$ cat src/rtl/ik_ctrl_pkg.sv
// ik_ctrl_pkg
// Shared definitions for the IK iteration controller.
//   state_t           : controller FSM states
//   ITER_LEN_DEFAULT  : default number of clock cycles per IK iteration
//   W_DEFAULT         : default width of the delta / tolerance values
package ik_ctrl_pkg;

  typedef enum logic [1:0] {
    IDLE  = 2'd0,
    CLEAR = 2'd1,
    RUN   = 2'd2,
    DONE  = 2'd3
  } state_t;

  localparam int ITER_LEN_DEFAULT = 250;
  localparam int W_DEFAULT        = 36;

endpackage

$ cat src/rtl/ik_abs_max.sv
// ik_abs_max
// Combinational maximum of the absolute values of six signed joint deltas.
// The absolute value saturates, so the most negative input maps to
// 2^(W-1)-1 and the result always fits in W unsigned bits.
//   W       : width of each delta
//   delta   : six signed two's-complement deltas, packed [5:0][W-1:0]
//   max_abs : unsigned maximum of |delta[j]| over all six joints
module ik_abs_max
  import ik_ctrl_pkg::*;
#(
  parameter int W = W_DEFAULT
) (
  input  logic [5:0][W-1:0] delta,
  output logic [W-1:0]      max_abs
);

  logic [W-1:0] abs_val;

  always_comb begin
    max_abs = '0;
    abs_val = '0;
    for (int j = 0; j < 6; j++) begin
      if (delta[j][W-1] && (delta[j][W-2:0] == '0)) begin
        // Most negative value has no positive counterpart; clamp it.
        abs_val = {1'b0, {(W-1){1'b1}}};
      end else if (delta[j][W-1]) begin
        abs_val = (~delta[j]) + {{(W-1){1'b0}}, 1'b1};
      end else begin
        abs_val = delta[j];
      end
      if (abs_val > max_abs) begin
        max_abs = abs_val;
      end
    end
  end

endmodule

$ cat src/rtl/ik_iter_ctrl.sv
// ik_iter_ctrl
// Sequences an external IK core through repeated fixed-length iterations
// until the largest joint update falls within tolerance or an iteration
// limit is reached.
//   clk, rst           : clock and synchronous active-high reset
//   start              : begin a run (honoured only in IDLE or DONE)
//   abort              : stop a run and return to IDLE (beats start)
//   max_iter           : iteration limit, latched on start (0 acts as 1)
//   tol                : unsigned convergence threshold, latched on start
//   delta              : six signed per-joint updates from the IK core
//   core_en, core_rst  : enable / reset for the IK core
//   busy, done         : run status (busy in CLEAR and RUN, done in DONE)
//   converged          : last run ended because max |delta| <= tol
//   iter_count         : completed iterations, saturating at 255
//   max_abs_delta      : max |delta| captured at the last iteration boundary
module ik_iter_ctrl
  import ik_ctrl_pkg::*;
#(
  parameter int ITER_LEN = ITER_LEN_DEFAULT,
  parameter int W        = W_DEFAULT
) (
  input  logic              clk,
  input  logic              rst,
  input  logic              start,
  input  logic              abort,
  input  logic [7:0]        max_iter,
  input  logic [W-1:0]      tol,
  input  logic [5:0][W-1:0] delta,
  output logic              core_en,
  output logic              core_rst,
  output logic              busy,
  output logic              done,
  output logic              converged,
  output logic [7:0]        iter_count,
  output logic [W-1:0]      max_abs_delta
);

  localparam int PW = (ITER_LEN > 1) ? $clog2(ITER_LEN) : 1;
  localparam logic [PW-1:0] LAST_PHASE = PW'(ITER_LEN - 1);

  state_t        state;
  state_t        state_next;
  logic [PW-1:0] phase;
  logic [7:0]    limit;
  logic [W-1:0]  tol_q;
  logic [W-1:0]  m;
  logic          boundary;
  logic          conv_hit;
  logic [7:0]    iter_inc;

  ik_abs_max #(.W(W)) u_abs_max (
    .delta   (delta),
    .max_abs (m)
  );

  assign boundary = (state == RUN) && (phase == LAST_PHASE);
  assign conv_hit = (m <= tol_q);
  assign iter_inc = (iter_count == 8'hFF) ? 8'hFF : iter_count + 8'd1;

  // Abort outranks start everywhere; start is only honoured when not busy.
  always_comb begin
    state_next = state;
    case (state)
      IDLE: begin
        if (!abort && start) state_next = CLEAR;
      end
      CLEAR: begin
        state_next = abort ? IDLE : RUN;
      end
      RUN: begin
        if (abort) begin
          state_next = IDLE;
        end else if (boundary && (conv_hit || (iter_inc >= limit))) begin
          state_next = DONE;
        end
      end
      DONE: begin
        if (abort) begin
          state_next = IDLE;
        end else if (start) begin
          state_next = CLEAR;
        end
      end
      default: state_next = IDLE;
    endcase
  end

  // Status outputs are decoded from the next state so they are registered
  // yet line up with the state they describe.
  always_ff @(posedge clk) begin
    if (rst) begin
      state         <= IDLE;
      phase         <= '0;
      limit         <= '0;
      tol_q         <= '0;
      core_en       <= 1'b0;
      core_rst      <= 1'b0;
      busy          <= 1'b0;
      done          <= 1'b0;
      converged     <= 1'b0;
      iter_count    <= '0;
      max_abs_delta <= '0;
    end else begin
      state    <= state_next;
      core_en  <= (state_next == RUN);
      core_rst <= (state_next == CLEAR);
      busy     <= (state_next == CLEAR) || (state_next == RUN);
      done     <= (state_next == DONE);

      if ((state == RUN) && (state_next == RUN)) begin
        phase <= boundary ? '0 : phase + 1'b1;
      end else begin
        phase <= '0;
      end

      // CLEAR is only ever entered from an accepted start.
      if (state_next == CLEAR) begin
        limit      <= (max_iter == 8'd0) ? 8'd1 : max_iter;
        tol_q      <= tol;
        iter_count <= '0;
        converged  <= 1'b0;
      end

      // An abort landing on the boundary leaves the statistics untouched.
      if (boundary && !abort) begin
        max_abs_delta <= m;
        iter_count    <= iter_inc;
        if (conv_hit) converged <= 1'b1;
      end
    end
  end

endmodule

$ cat config.mk
export PLATFORM = asap7
export DESIGN_NAME = ik_iter_ctrl
export DESIGN_NICKNAME = d
export VERILOG_FILES = /design/src/rtl/ik_ctrl_pkg.sv /design/src/rtl/ik_abs_max.sv /design/src/rtl/ik_iter_ctrl.sv
export SDC_FILE = /design/constraint.sdc
export NUM_CORES = 1
export LEC_CHECK = 0
export ABC_AREA = 1
export BUFFER_PORTS_ARGS = -buffer_cell BUFx4_ASAP7_75t_R
export CORE_ASPECT_RATIO = 0.7
export CORE_MARGIN = 1
export CORE_UTILIZATION = 39
export CORNER = WC
export CTS_BUF_LIST = BUFx8_ASAP7_75t_R
export DETAILED_ROUTE_END_ITERATION = 10
export GPL_TIMING_DRIVEN = 0
export HOLD_SLACK_MARGIN = 5.0
export PLACE_DENSITY = 0.69
export SLEW_MARGIN = 20
export SYNTH_ARGS = -nofsm -noshare
export SYNTH_HDL_FRONTEND = slang
export SYNTH_SLANG_ARGS = --single-unit
$ cat constraint.sdc
# times in ps, capacitances in fF
create_clock -name clk -period 9130 [get_ports clk]
set_clock_uncertainty 15 [all_clocks]
set_input_delay 2282.5 -clock clk [delete_from_list [all_inputs] [get_ports clk]]
set_output_delay 2282.5 -clock clk [all_outputs]
set_load 2 [all_outputs]
Yosys cells after proc, flatten, opt, wreduce, memory -nomap -nowiden
Cells that the tools add are included.
{"block": "op_classes", "order_cmp": 8, "n_eq_ne": 8, "mux": 32, "addsub": 8, "n_reduce_logical": 24, "bitwise": 7}
{"cell": "36-bit two-way mux", "count": 18}
{"cell": "36-bit by 1-bit adder with 36-bit output (second input constant)", "count": 6}
{"cell": "36-bit NOT", "count": 6}
{"cell": "35-bit zero test", "count": 6}
{"cell": "36-bit greater-than comparator", "count": 5}
{"cell": "36-bit by 1-bit greater-than comparator with 1-bit output (second input constant)", "count": 1}
{"cell": "36-bit less-or-equal comparator", "count": 1}
{"cell": "8-bit two-way mux", "count": 4}
{"cell": "8-bit by 1-bit adder with 8-bit output (second input constant)", "count": 2}
{"cell": "8-bit equality test (second input constant)", "count": 2}
{"cell": "2-bit two-way mux", "count": 6}
{"cell": "1-bit logical AND", "count": 11}
{"cell": "2-bit equality test (second input constant)", "count": 4}
{"cell": "8-bit >= comparator", "count": 1}
{"cell": "8-bit zero test", "count": 1}
{"cell": "2-bit one-hot mux with 4 select lines", "count": 1}
{"cell": "2-bit by 1-bit equality test with 1-bit output (second input constant)", "count": 2}
{"cell": "1-bit two-way mux", "count": 3}
{"cell": "3-bit OR reduction", "count": 1}
{"cell": "2-bit zero test", "count": 1}
{"cell": "1-bit logical OR", "count": 2}
{"cell": "2-bit nonzero test", "count": 1}
{"cell": "1-bit zero test", "count": 1}
{"cell": "1-bit NOT", "count": 1}
{"block": "totals", "elab_cells": 98, "reg_bits": 103, "output_inout_bits": 49}

Depth between registers and ports, before layout
Gate-level depths: netlist of the first run.
{"block": "depth", "ltp_word": 26, "depth_mapped": 91}

Modules after synthesis
From an unflattened synthesis of the first run, not the netlist that was laid out.
{"block": "unflattened", "hier_cells": 4442, "hier_area_um2": 438.421}
{"module": "ik_abs_max", "instances": 1, "area_each_um2": 353.798, "cells_each": 3785, "seq_area_each_um2": 0.000}
{"module": "ik_iter_ctrl", "instances": 1, "area_each_um2": 84.622, "cells_each": 657, "seq_area_each_um2": 30.035}

Least setup slack after synthesis of the first run
No wires, ideal clock.
{"block": "synth_timing", "kind": "in2reg", "startpoint": "input delta[23] in the netlist's numbering", "endpoint": "register limit[1]", "t_arrival_ps": 4837.1, "slack_ps": 4247.9, "setup_ps": 30.0, "path_stages": 86, "path_cell_list": "BUFx2 NOR2x1 NAND2x1 NOR2x1 NAND2x1 NOR2x1 NAND2x1 BUFx6f OAI21x1 INVx2 NAND2x1 NAND2x1 NOR2x1 NAND2x1 NOR2x2 NAND2x1 NOR2x2 INVx2 [50 not listed] BUFx6f NAND2x1 NAND2x1 NOR2x1 OAI21x1 NOR2x1 NAND2x2 NOR2x1 INVx1 AOI21x1 OAI21x1 OAI21x1 AOI21x1 OAI21x1 BUFx6f BUFx6f BUFx6f AOI21x1"}
{"block": "synth_via", "elab_chain_cells": 23, "word_cells_on_any_way": 25, "cone_classes": "add/sub: 1; order compare: 7; eq/ne: 1; mux: 11; bitwise: 1; reduce/logical: 4"}
{"item": "start, declared", "line_no": "ik_iter_ctrl.sv:28", "text": "input logic [5:0][W-1:0] delta,"}
{"item": "36-bit NOT", "line_no": "ik_abs_max.sv:27", "text": "abs_val = (~delta[j]) + {{(W-1){1'b0}}, 1'b1};"}
{"item": "36-bit by 1-bit adder with 36-bit output", "line_no": "ik_abs_max.sv:27"}
{"item": "36-bit two-way mux", "line_no": "ik_abs_max.sv:26", "text": "end else if (delta[j][W-1]) begin"}
{"item": "36-bit two-way mux *", "line_no": "ik_abs_max.sv:23", "text": "if (delta[j][W-1] && (delta[j][W-2:0] == '0)) begin"}
{"item": "36-bit by 1-bit greater-than comparator with 1-bit output", "line_no": "ik_abs_max.sv:31", "text": "if (abs_val > max_abs) begin"}
{"item": "36-bit two-way mux *", "line_no": "ik_abs_max.sv:31"}
{"item": "36-bit greater-than comparator", "line_no": "ik_abs_max.sv:31"}
{"item": "36-bit two-way mux *", "line_no": "ik_abs_max.sv:31"}
{"item": "[7 not listed]"}
{"item": "36-bit two-way mux *", "line_no": "ik_abs_max.sv:31"}
{"item": "36-bit less-or-equal comparator *", "line_no": "ik_iter_ctrl.sv:57", "text": "assign conv_hit = (m <= tol_q);"}
{"item": "1-bit logical OR *", "line_no": "ik_iter_ctrl.sv:73", "text": "end else if (boundary && (conv_hit || (iter_inc >= limit))) begin"}
{"item": "1-bit logical AND *", "line_no": "ik_iter_ctrl.sv:73"}
{"item": "2-bit two-way mux *", "line_no": "ik_iter_ctrl.sv:73"}
{"item": "2-bit two-way mux *", "line_no": "ik_iter_ctrl.sv:71", "text": "if (abort) begin"}
{"item": "2-bit one-hot mux with 4 select lines *", "line_no": "ik_iter_ctrl.sv:63", "text": "case (state)"}
{"item": "2-bit by 1-bit equality test with 1-bit output *", "line_no": "ik_iter_ctrl.sv:117", "text": "if (state_next == CLEAR) begin"}
{"item": "end signal, assigned", "line_no": "ik_iter_ctrl.sv:118", "text": "limit <= (max_iter == 8'd0) ? 8'd1 : max_iter;"}
{"item": "end, declared", "line_no": "ik_iter_ctrl.sv:44", "text": "logic [7:0] limit;"}
Every way passes the cells marked *; elsewhere a longest branch is shown, timed or not.
A chain may end at the register's enable or synchronous reset.

Worst setup path after layout of the first run
{"block": "layout_timing", "startpoint": "input delta[36] in the netlist's numbering", "endpoint": "register limit[4]"}
{"block": "layout_via", "elab_chain_cells": 21, "word_cells_on_any_way": 23, "cone_classes": "add/sub: 1; order compare: 6; eq/ne: 1; mux: 10; bitwise: 1; reduce/logical: 4"}
{"item": "36-bit NOT", "line_no": "ik_abs_max.sv:27"}
{"item": "36-bit by 1-bit adder with 36-bit output", "line_no": "ik_abs_max.sv:27"}
{"item": "36-bit two-way mux", "line_no": "ik_abs_max.sv:26"}
{"item": "36-bit two-way mux *", "line_no": "ik_abs_max.sv:23"}
{"item": "36-bit greater-than comparator", "line_no": "ik_abs_max.sv:31"}
{"item": "36-bit two-way mux *", "line_no": "ik_abs_max.sv:31"}
{"item": "36-bit greater-than comparator", "line_no": "ik_abs_max.sv:31"}
{"item": "36-bit two-way mux *", "line_no": "ik_abs_max.sv:31"}
{"item": "[5 not listed]"}
{"item": "36-bit two-way mux *", "line_no": "ik_abs_max.sv:31"}
{"item": "36-bit less-or-equal comparator *", "line_no": "ik_iter_ctrl.sv:57"}
{"item": "1-bit logical OR *", "line_no": "ik_iter_ctrl.sv:73"}
{"item": "1-bit logical AND *", "line_no": "ik_iter_ctrl.sv:73"}
{"item": "2-bit two-way mux *", "line_no": "ik_iter_ctrl.sv:73"}
{"item": "2-bit two-way mux *", "line_no": "ik_iter_ctrl.sv:71"}
{"item": "2-bit one-hot mux with 4 select lines *", "line_no": "ik_iter_ctrl.sv:63"}
{"item": "2-bit by 1-bit equality test with 1-bit output *", "line_no": "ik_iter_ctrl.sv:117"}
Marked as above.

==> flow_metrics.py, run 1 <==
metrics = {
    "outcome": {
        "status": "complete, no violations",
    },
    "setup_path": {
        "path_class": "input pin to flop",
        "worstPathMaxFanout": 10,
        "crit_required_ps": 9175,
        "cp-start-kind": "input pin",
        "worstPathArrival_ps": 5385,
        "cpPeakStageDelay_ps": 84,
        "slowest_stage": "BUFx2",
        "end_kind": "flop",
        "cpMostUsedCell": "NAND2x1",
    },
    "clocking": {
        "cts_resized": 0,
        "htree_levels": 3,
        "clk_latency_ps": 84,
        "cts_buffer_depth": 2,
        "post-cts-setup-buffers": 0,
        "cts_buffers": 9,
        "cts_root_buf": "BUFx8",
        "numClockSinks": 102,
        "holdBufCountCts": 0,
        "cts_tree": "done",
        "clk_pin_slew_worst_paths_ps": 30,
    },
    "layout": {
        "area_growth_syn_to_layout_pct": 9.09,
        "final_common_cell": "NOR2x1",
        "nNetsFinal": 5258,
        "fin_cells": 5262,
        "diodes": 0,
        "multiInputGateArea_um2": 377,
        "mostFrequentLayoutCells": "NOR2x1, NAND2x1, INVx1",
        "stdcell_area_um2": 496,
        "nFillCells": 6173,
        "drive_gt1_frac": 0.192,
        "final-seq-area_um2": 29.7,
    },
    "sta": {
        "finalSetupTns_ps": 0,
        "maxSlewViolCount": 0,
        "fin_crit_sh": 0.585,
        "worstMarginPinSlew_ps": 161,
        "hold_slack_ps": 63.1,
        "fmax_mhz": 187,
        "period_needed_ps": 5339,
        "rsz0062_at_grt": "no",
        "timing.final.ws_setup_ps": 3791,
        "setup_viol": 0,
        "relSlewSlack": 0.498,
        "finalHoldViolations": 0,
    },
    "power_and_ir_drop": {
        "intPower_mw": 0.0571,
        "p_per_area_nw_per_um2": 286,
        "p_sw_frac": 0.561,
        "p_leak_nw": 5260,
        "combPwrFrac": 0.868,
        "netSwitchingPower_mw": 0.0797,
        "clockPowerShare": 0.050,
        "peakVddDrop_mv": 0.146,
        "p_seq_frac": 0.081,
    },
    "drt": {
        "route.detailed.drc": 0,
        "drtIter0Drc": 399,
        "dr_total_vias": 39500,
        "wl_per_cell_um": 2.48,
        "wl_um": 13100,
        "dr.pass1.iters": 4,
        "detail_route.vias_per_cell": 7.50,
        "ant_nets": 0,
    },
    "grt": {
        "grt_pass1_vias": 35400,
        "grt_pass1_wl_um": 19200,
        "overflow": 0,
        "grt_usage": 0.117,
        "grt_max_degree": 19,
    },
    "floorplan": {
        "io_pins": 313,
        "start_util": 0.394,
        "core-area_um2": 1160,
        "die_area_um2": 1310,
        "die_h_um": 30.6,
        "num_rows": 105,
        "die_x_um": 42.8,
    },
    "place": {
        "place_ws_ps": 3785,
        "hpwl_um": 11800,
        "place.gp.congestion": 0.648,
        "dp.cells": 5246,
        "io_buffers": 304,
        "place_area_um2": 494,
    },
    "synthesis": {
        "syn_area_um2": 455,
        "syn_area_per_cell_um2": 0.0972,
        "syn_nets": 4943,
        "ys_types": 43,
        "yosysWarnings": 1,
        "synth-seq-cells": 102,
        "ys_seq_area_frac": 0.0654,
        "synthCells": 4679,
    },
    "min_path": {
        "min_path_type": "flop to flop",
    },
    "run": {
        "cap_violations": 0,
    },
}
-- synthesized netlist by cell type --
cell type | n | share of area
AO22x1 | 1 | 0.00029
BUFx2 | 40 | 0.0064
AOI21x1 | 362 | 0.093
BUFx8 | 3 | 0.0012
DFFHQNx1 | 102 | 0.065
OR2x2 | 10 | 0.0019
OA21x2 | 59 | 0.013
OAI22x1 | 3 | 0.00096
OAI21x1 | 529 | 0.14
XOR2x2 | 139 | 0.049
AND3x2 | 1 | 0.00022
AND2x2 | 167 | 0.032
NAND3x2 | 1 | 0.00064
OR3x1 | 22 | 0.0042
NOR2x2 | 14 | 0.0045
OA211x2 | 7 | 0.0018
BUFx4 | 2 | 0.00045
BUFx12f | 3 | 0.0017
NOR3x2 | 7 | 0.0045
AND5x1 | 4 | 0.0010
AND2x4 | 2 | 0.00064
INVx1 | 715 | 0.069
MAJx2 | 15 | 0.0043
NAND3x1 | 59 | 0.021
INVx2 | 7 | 0.00090
AO21x1 | 146 | 0.028
AND3x1 | 87 | 0.017
BUFx3 | 40 | 0.0077
AOI22x1 | 28 | 0.0090
NAND2x2 | 15 | 0.0048
NOR3x1 | 29 | 0.010
NOR2x1 | 1001 | 0.19
OR4x1 | 9 | 0.0020
XNOR2x1 | 1 | 0.00038
NAND2x1 | 925 | 0.18
AOI211x1 | 3 | 0.0012
TIELOx1 | 1 | 0.000096
XNOR2x2 | 39 | 0.014
BUFx4f | 38 | 0.0097
BUFx6f | 32 | 0.010
AND4x1 | 8 | 0.0018
AO32x1 | 2 | 0.00051
OR5x1 | 1 | 0.00026
-- state kept, by name, indices dropped and copies added (netlist names) --
register,flops
converged,1
busy,1
max_abs_delta,35
done,1
state,2
phase,8
core_rst,1
core_en,1
tol_q,36
iter_count,8
limit,8
-- cell families after synthesis --
| logic type | count (synthesis) | share of synthesized area |
|---|---|---|
| buf+inv | 880 | 0.107 |
| simple gates | 2362 | 0.477 |
| fa+ha+maj | 15 | 0.00433 |
| compound gates | 1140 | 0.283 |
| flops | 102 | 0.0654 |
| other cells | 1 | 0.0000961 |
| xor+xnor | 179 | 0.0631 |
-- critical path, delay by kind of cell --
kind / cells / cell delay, ps
AOI/OAI and AO/OA: 22 / 721
xor gates and xnor gates: 1 / 62
buffers and inverters: 18 / 852
and+or+nand+nor: 41 / 1388
-- path summary, 6_finish.rpt --
kind	startpoint	endpoint	slack [ps]	depth (start not counted)
setup / recovery	delta[36]	limit[4]	3791	82
hold / removal	tol_q[8]	tol_q[8]	63	1
setup reg to reg	iter_count[0]	tol_q[35]	8134	22
hold reg to reg	tol_q[8]	tol_q[8]	63	1
-- metal layers --
layer	part of all wire	wire length (um)	vias up	global-route usage
M7	0	0	-	0
M6	0.00038	5	0	0
M5	0.044	571	4	0.0285
M4	0.13	1640	379	0.0328
M3	0.43	5670	2650	0.216
M2	0.40	5170	21200	0.292
M1	-	-	15200	-
-- power by group through the flow --
stage	clock (mW)	combinational, mW	sequential [mW]
floorplan	0	0.105	0.0119
global placement	0	0.121	0.0120
detailed placement	0	0.122	0.0120
CTS	0.00714	0.122	0.0116
global route	0.00750	0.129	0.0116
finish	0.00717	0.123	0.0116
-- stage by stage --
step	power, mW	util
2_1_floorplan	0.117	-
3_3_place_gp	0.133	0.427
3_5_place_dp	0.134	0.427
4_1_cts	0.141	0.429
5_1_grt	0.148	0.429
6_report	0.142	0.429
-- final cells by class --
type,count,area share
plain buffers,158,0.0343
multi-input cells,3696,0.759
tie cells,1,0.0000881
flip-flops and latches,102,0.0599
well taps,263,0.0155
repair buffers,304,0.0625
clock inverters,7,0.00217
clock buffers,9,0.00317
inverters,722,0.0638
No activity file was read; power rests on OpenSTA's default activity.
==> run 2, diff against run 1 <==
PLACE_DENSITY = 0.71   (was 0.69)
clock period = 4330 ps   (was 9130 ps; I/O delays follow)
==> run 2 against run 1 <==
Non-clock buffer count is the same. Clock power is 100% higher. Cell area is essentially flat. First-iteration DRC count up 31%. Global-route usage fell by 0.14 points. Register-to-register slack got worse by 4800 ps. Combinational power is 110% higher. Count of clock-buffer cells in the layout unchanged. Die area unchanged. Via count down 0.62%. Total power rose by 110%. Critical path type unchanged. Critical endpoint is now limit[3]. Highest routed layer is now M7.
==> flow_metrics.py, run 2 (same netlist as run 1, synthesis figures left out) <==
metrics = {
    "drt": {
        "ant_nets": 0,
        "detail_route.vias_per_cell": 7.45,
        "drtIter0Drc": 521,
        "wl_m2_um": 4920,
        "m3_wirelength_um": 5720,
        "dr_total_vias": 39200,
        "route.m4.wl_um": 1670,
        "route.detailed.drc": 0,
        "wl_um": 12900,
        "wl_per_cell_um": 2.45,
        "dr.pass1.iters": 4,
    },
    "sta": {
        "rsz0062_at_grt": "no",
        "relSlewSlack": 0.495,
        "worstMarginPinSlew_ps": 162,
        "timing.final.ws_setup_ps": 191,
        "finalSetupTns_ps": 0,
        "period_needed_ps": 4139,
        "fmax_mhz": 242,
        "fin_crit_sh": 0.956,
        "setup_viol": 0,
        "maxSlewViolCount": 0,
        "finalHoldViolations": 0,
    },
    "grt": {
        "grt_max_degree": 18,
        "grt_pass1_wl_um": 19000,
        "grt_pass1_vias": 35400,
        "overflow": 0,
        "grt_usage": 0.115,
    },
    "run": {
        "cap_violations": 0,
    },
    "layout": {
        "largestRegisters": "tol_q (36), max_abs_delta (35)",
        "final_common_cell": "NOR2x1",
        "nNetsFinal": 5258,
        "area_growth_syn_to_layout_pct": 9.03,
        "drive_gt1_frac": 0.192,
        "mostFrequentLayoutCells": "NOR2x1, NAND2x1, INVx1",
        "largest_register_ffs": 36,
        "diodes": 0,
        "top_register": "tol_q",
    },
    "setup_path": {
        "path_class": "input pin to flop",
        "cpPeakStageDelay_ps": 82,
        "cp-start-kind": "input pin",
        "worstPathMaxFanout": 10,
        "crit_required_ps": 4377,
        "worstPathArrival_ps": 4186,
        "slowest_stage": "BUFx2",
        "end_kind": "flop",
        "cpMostUsedCell": "NAND2x1",
    },
    "power_and_ir_drop": {
        "clockPowerShare": 0.050,
        "p_per_area_nw_per_um2": 590,
        "p_sw_frac": 0.571,
        "peakVddDrop_mv": 0.287,
        "p_leak_nw": 5250,
        "p_seq_frac": 0.082,
        "netSwitchingPower_mw": 0.167,
        "intPower_mw": 0.120,
        "combPwrFrac": 0.868,
    },
    "clocking": {
        "htree_levels": 3,
        "numClockSinks": 102,
        "holdBufCountCts": 0,
        "cts_buffers": 9,
        "cts_resized": 0,
        "clk_pin_slew_worst_paths_ps": 30,
        "cts_buffer_depth": 2,
        "post-cts-setup-buffers": 0,
        "cts_root_buf": "BUFx8",
        "clk_latency_ps": 87,
        "cts_tree": "done",
    },
    "outcome": {
        "status": "complete, no violations",
    },
    "place": {
        "hpwl_um": 11700,
        "io_buffers": 304,
        "place.gp.congestion": 0.653,
        "place_ws_ps": 188,
    },
    "floorplan": {
        "io_pins": 313,
        "num_rows": 105,
        "die_h_um": 30.6,
        "core-area_um2": 1160,
        "die_x_um": 42.8,
        "start_util": 0.394,
        "die_area_um2": 1310,
    },
    "min_path": {
        "min_path_type": "flop to flop",
    },
}
run 2: path summary, 6_finish.rpt:
check | from | end | slack, ps | cells past startpoint
worst max-delay path | delta[36] | limit[3] | 191 | 83
worst min-delay path | tol_q[34] | tol_q[34] | 64 | 1
worst max register to register | iter_count[0] | tol_q[33] | 3337 | 22
worst min register to register | tol_q[34] | tol_q[34] | 64 | 1
run 2: through the flow:
| step | hold WS [ps] | utilization | cells | area [um^2] | power, mW |
|---|---|---|---|---|---|
| after floorplan | 60.5 | - | 4679 | 455 | 0.242 |
| after detailed placement | 63.5 | 0.427 | 5246 | 494 | 0.277 |
| final | 63.6 | 0.429 | 5262 | 496 | 0.293 |
| after global placement | 62.9 | 0.427 | 5246 | 494 | 0.274 |
| after global routing | 66.0 | 0.429 | 5262 | 496 | 0.305 |
| after CTS | 63.8 | 0.429 | 5262 | 496 | 0.291 |
run 2: cell type report:
class / count / area [um^2]
clock buffer: 9 / 1.57
clock inverter: 7 / 0.816
tie: 1 / 0.0437
sequential: 102 / 29.7
timing repair buffer: 304 / 31.0
multi-input combinational: 3696 / 377
tap: 263 / 7.67
buffer: 158 / 17.0
inverter: 722 / 31.7
fill: 6061 / 660
run 2: per-layer routing:
metal,vias up,share of wire,GRT usage
M4,391,0.13,0.0352
M6,2,0.000078,0
M5,6,0.043,0.0283
M2,21000,0.38,0.280
M7,-,0.00016,0
M1,15200,-,-
M3,2623,0.44,0.219
run 2: power groups by stage:
stage / registers (mW) / logic (mW) / clock network, mW
5_1_grt: 0.0241 / 0.265 / 0.0152
3_5_place_dp: 0.0249 / 0.252 / 0
2_1_floorplan: 0.0248 / 0.217 / 0
4_1_cts: 0.0241 / 0.252 / 0.0145
3_3_place_gp: 0.0249 / 0.249 / 0
6_report: 0.0241 / 0.254 / 0.0145
run 2: worst max-delay path: cells and delay by family:
family                 cells  cell delay (ps)
AND/OR/NAND/NOR           42             1454
buffers and inverters     19              885
AO/OA/AOI/OAI             22              688
==> run 3, diff against run 2 <==
CELL_PAD_IN_SITES_DETAIL_PLACEMENT = 1   (was default)
CELL_PAD_IN_SITES_GLOBAL_PLACEMENT = 1   (was default)
PLACE_DENSITY = 0.86   (was 0.71)
==> run 3 against run 2 <==
Non-clock buffer count stayed put. Count of clock-buffer cells in the layout unchanged. First-iteration DRC count down 8.1%. Setup slack improved by 12 ps. Cell area about the same. Total power up 0.94%. Critical path depth did not move.
==> flow_metrics.py, run 3 (same netlist as run 1, synthesis figures left out) <==
metrics = {
    "floorplan": {
        "io_pins": 313,
        "core-area_um2": 1160,
        "die_area_um2": 1310,
        "num_rows": 105,
        "die_x_um": 42.8,
        "start_util": 0.394,
        "die_h_um": 30.6,
    },
    "grt": {
        "grt_max_degree": 19,
        "grt_usage": 0.125,
        "grt_pass1_vias": 37500,
        "grt-busiest-layer": "M2",
        "use_m2": 0.308,
        "m3_usage": 0.239,
        "grtUsagem4": 0.0331,
        "grt_pass1_wl_um": 20600,
        "overflow": 0,
    },
    "clocking": {
        "numClockSinks": 102,
        "clk_latency_ps": 85,
        "cts_root_buf": "BUFx8",
        "htree_levels": 3,
        "clk_pin_slew_worst_paths_ps": 29,
        "post-cts-setup-buffers": 0,
        "cts_buffer_depth": 2,
        "cts_tree": "done",
        "holdBufCountCts": 0,
        "cts_buffers": 9,
        "cts_resized": 0,
    },
    "place": {
        "place_ws_ps": 163,
        "hpwl_um": 12600,
        "dp.cells": 5246,
        "place.gp.congestion": 0.648,
        "io_buffers": 304,
    },
    "power_and_ir_drop": {
        "p_per_area_nw_per_um2": 596,
        "peakVddDrop_mv": 0.315,
        "p_leak_nw": 5260,
        "power_mw": 0.296,
    },
    "setup_path": {
        "end_kind": "flop",
        "slowest_stage": "BUFx2",
        "crit_required_ps": 4374,
        "cp-start-kind": "input pin",
        "worstPathMaxFanout": 10,
        "cpPeakStageDelay_ps": 84,
        "cpMostUsedCell": "NAND2x1",
        "path_class": "input pin to flop",
        "worstPathArrival_ps": 4172,
    },
    "sta": {
        "timing.final.ws_setup_ps": 202,
        "finalHoldViolations": 0,
        "finalSetupTns_ps": 0,
        "fmax_mhz": 242,
        "period_needed_ps": 4128,
        "rsz0062_at_grt": "no",
        "worstMarginPinSlew_ps": 161,
        "relSlewSlack": 0.498,
        "fin_crit_sh": 0.953,
        "maxSlewViolCount": 0,
        "setup_viol": 0,
    },
    "drt": {
        "route.detailed.drc": 0,
        "dr_total_vias": 39600,
        "detail_route.vias_per_cell": 7.53,
        "dr.pass1.iters": 4,
        "drtIter0Drc": 479,
        "ant_nets": 0,
        "wl_per_cell_um": 2.64,
        "wl_um": 13900,
    },
    "run": {
        "cap_violations": 0,
    },
    "layout": {
        "top_register": "tol_q",
        "mostFrequentLayoutCells": "NOR2x1, NAND2x1, INVx1",
        "area_growth_syn_to_layout_pct": 9.05,
        "fin_cells": 5262,
        "largestRegisters": "tol_q (36), max_abs_delta (35)",
        "largest_register_ffs": 36,
        "nNetsFinal": 5258,
        "drive_gt1_frac": 0.192,
        "diodes": 0,
        "final_common_cell": "NOR2x1",
    },
    "min_path": {
        "min_path_type": "flop to flop",
    },
    "outcome": {
        "status": "complete, no violations",
    },
}
## run 3: changes by cell type in the layout (fill, tap and decap cells not counted)
cell | previous run | this run
INVx3 | 1 | 0
INVx1 | 716 | 715
INVx6 | 1 | 2
INVx5 | 0 | 1
## run 3: path summary, 6_finish.rpt
check,startpoint,slack [ps],cells after the start,end
max,delta[36],202,83,iter_count[7]
min,tol_q[16],63,1,tol_q[16]
max reg2reg,iter_count[0],3329,22,tol_q[22]
min reg2reg,tol_q[16],63,1,tol_q[16]
## run 3: where the power goes
part	total, mW	leakage [nW]	internal, mW	switching [mW]
Combinational	0.256	4950	0.0911	0.160
Sequential	0.0241	266	0.0230	0.000855
Clock	0.0152	41.6	0.00636	0.00878
## run 3: worst max-delay path: cells and delay by family
| kind | cells | cell delay [ps] |
|---|---|---|
| xor gates and xnor gates | 1 | 61 |
| and+or+nand+nor | 45 | 1470 |
| AOI/OAI and AO/OA | 21 | 686 |
| buffers and inverters | 16 | 796 |
## run 3: per-stage QoR
step           hold WS (ps)  utilization  area, um^2
2_1_floorplan          60.5            -         455
3_3_place_gp           62.9        0.427         494
3_5_place_dp           63.7        0.427         494
4_1_cts                63.8        0.429         496
5_1_grt                65.3        0.429         496
6_report               62.8        0.429         496
## run 3: layer usage
metal | routed length (um) | vias to the layer above
M1 | - | 15200
M2 | 5480 | 21700
M3 | 6230 | 2307
M4 | 1670 | 374
M5 | 529 | 4
M6 | 1 | 0
M7 | 0 | -
## run 3: cell type report
class | count | area (um^2)
plain buffers | 158 | 17.0
clock buffers | 9 | 1.57
clock inverters | 7 | 0.919
fillers | 8469 | 660
inverters | 722 | 31.7
multi-input cells | 3696 | 377
flip-flops and latches | 102 | 29.7
well taps | 263 | 7.67
tie cells | 1 | 0.0437
repair buffers | 304 | 31.0
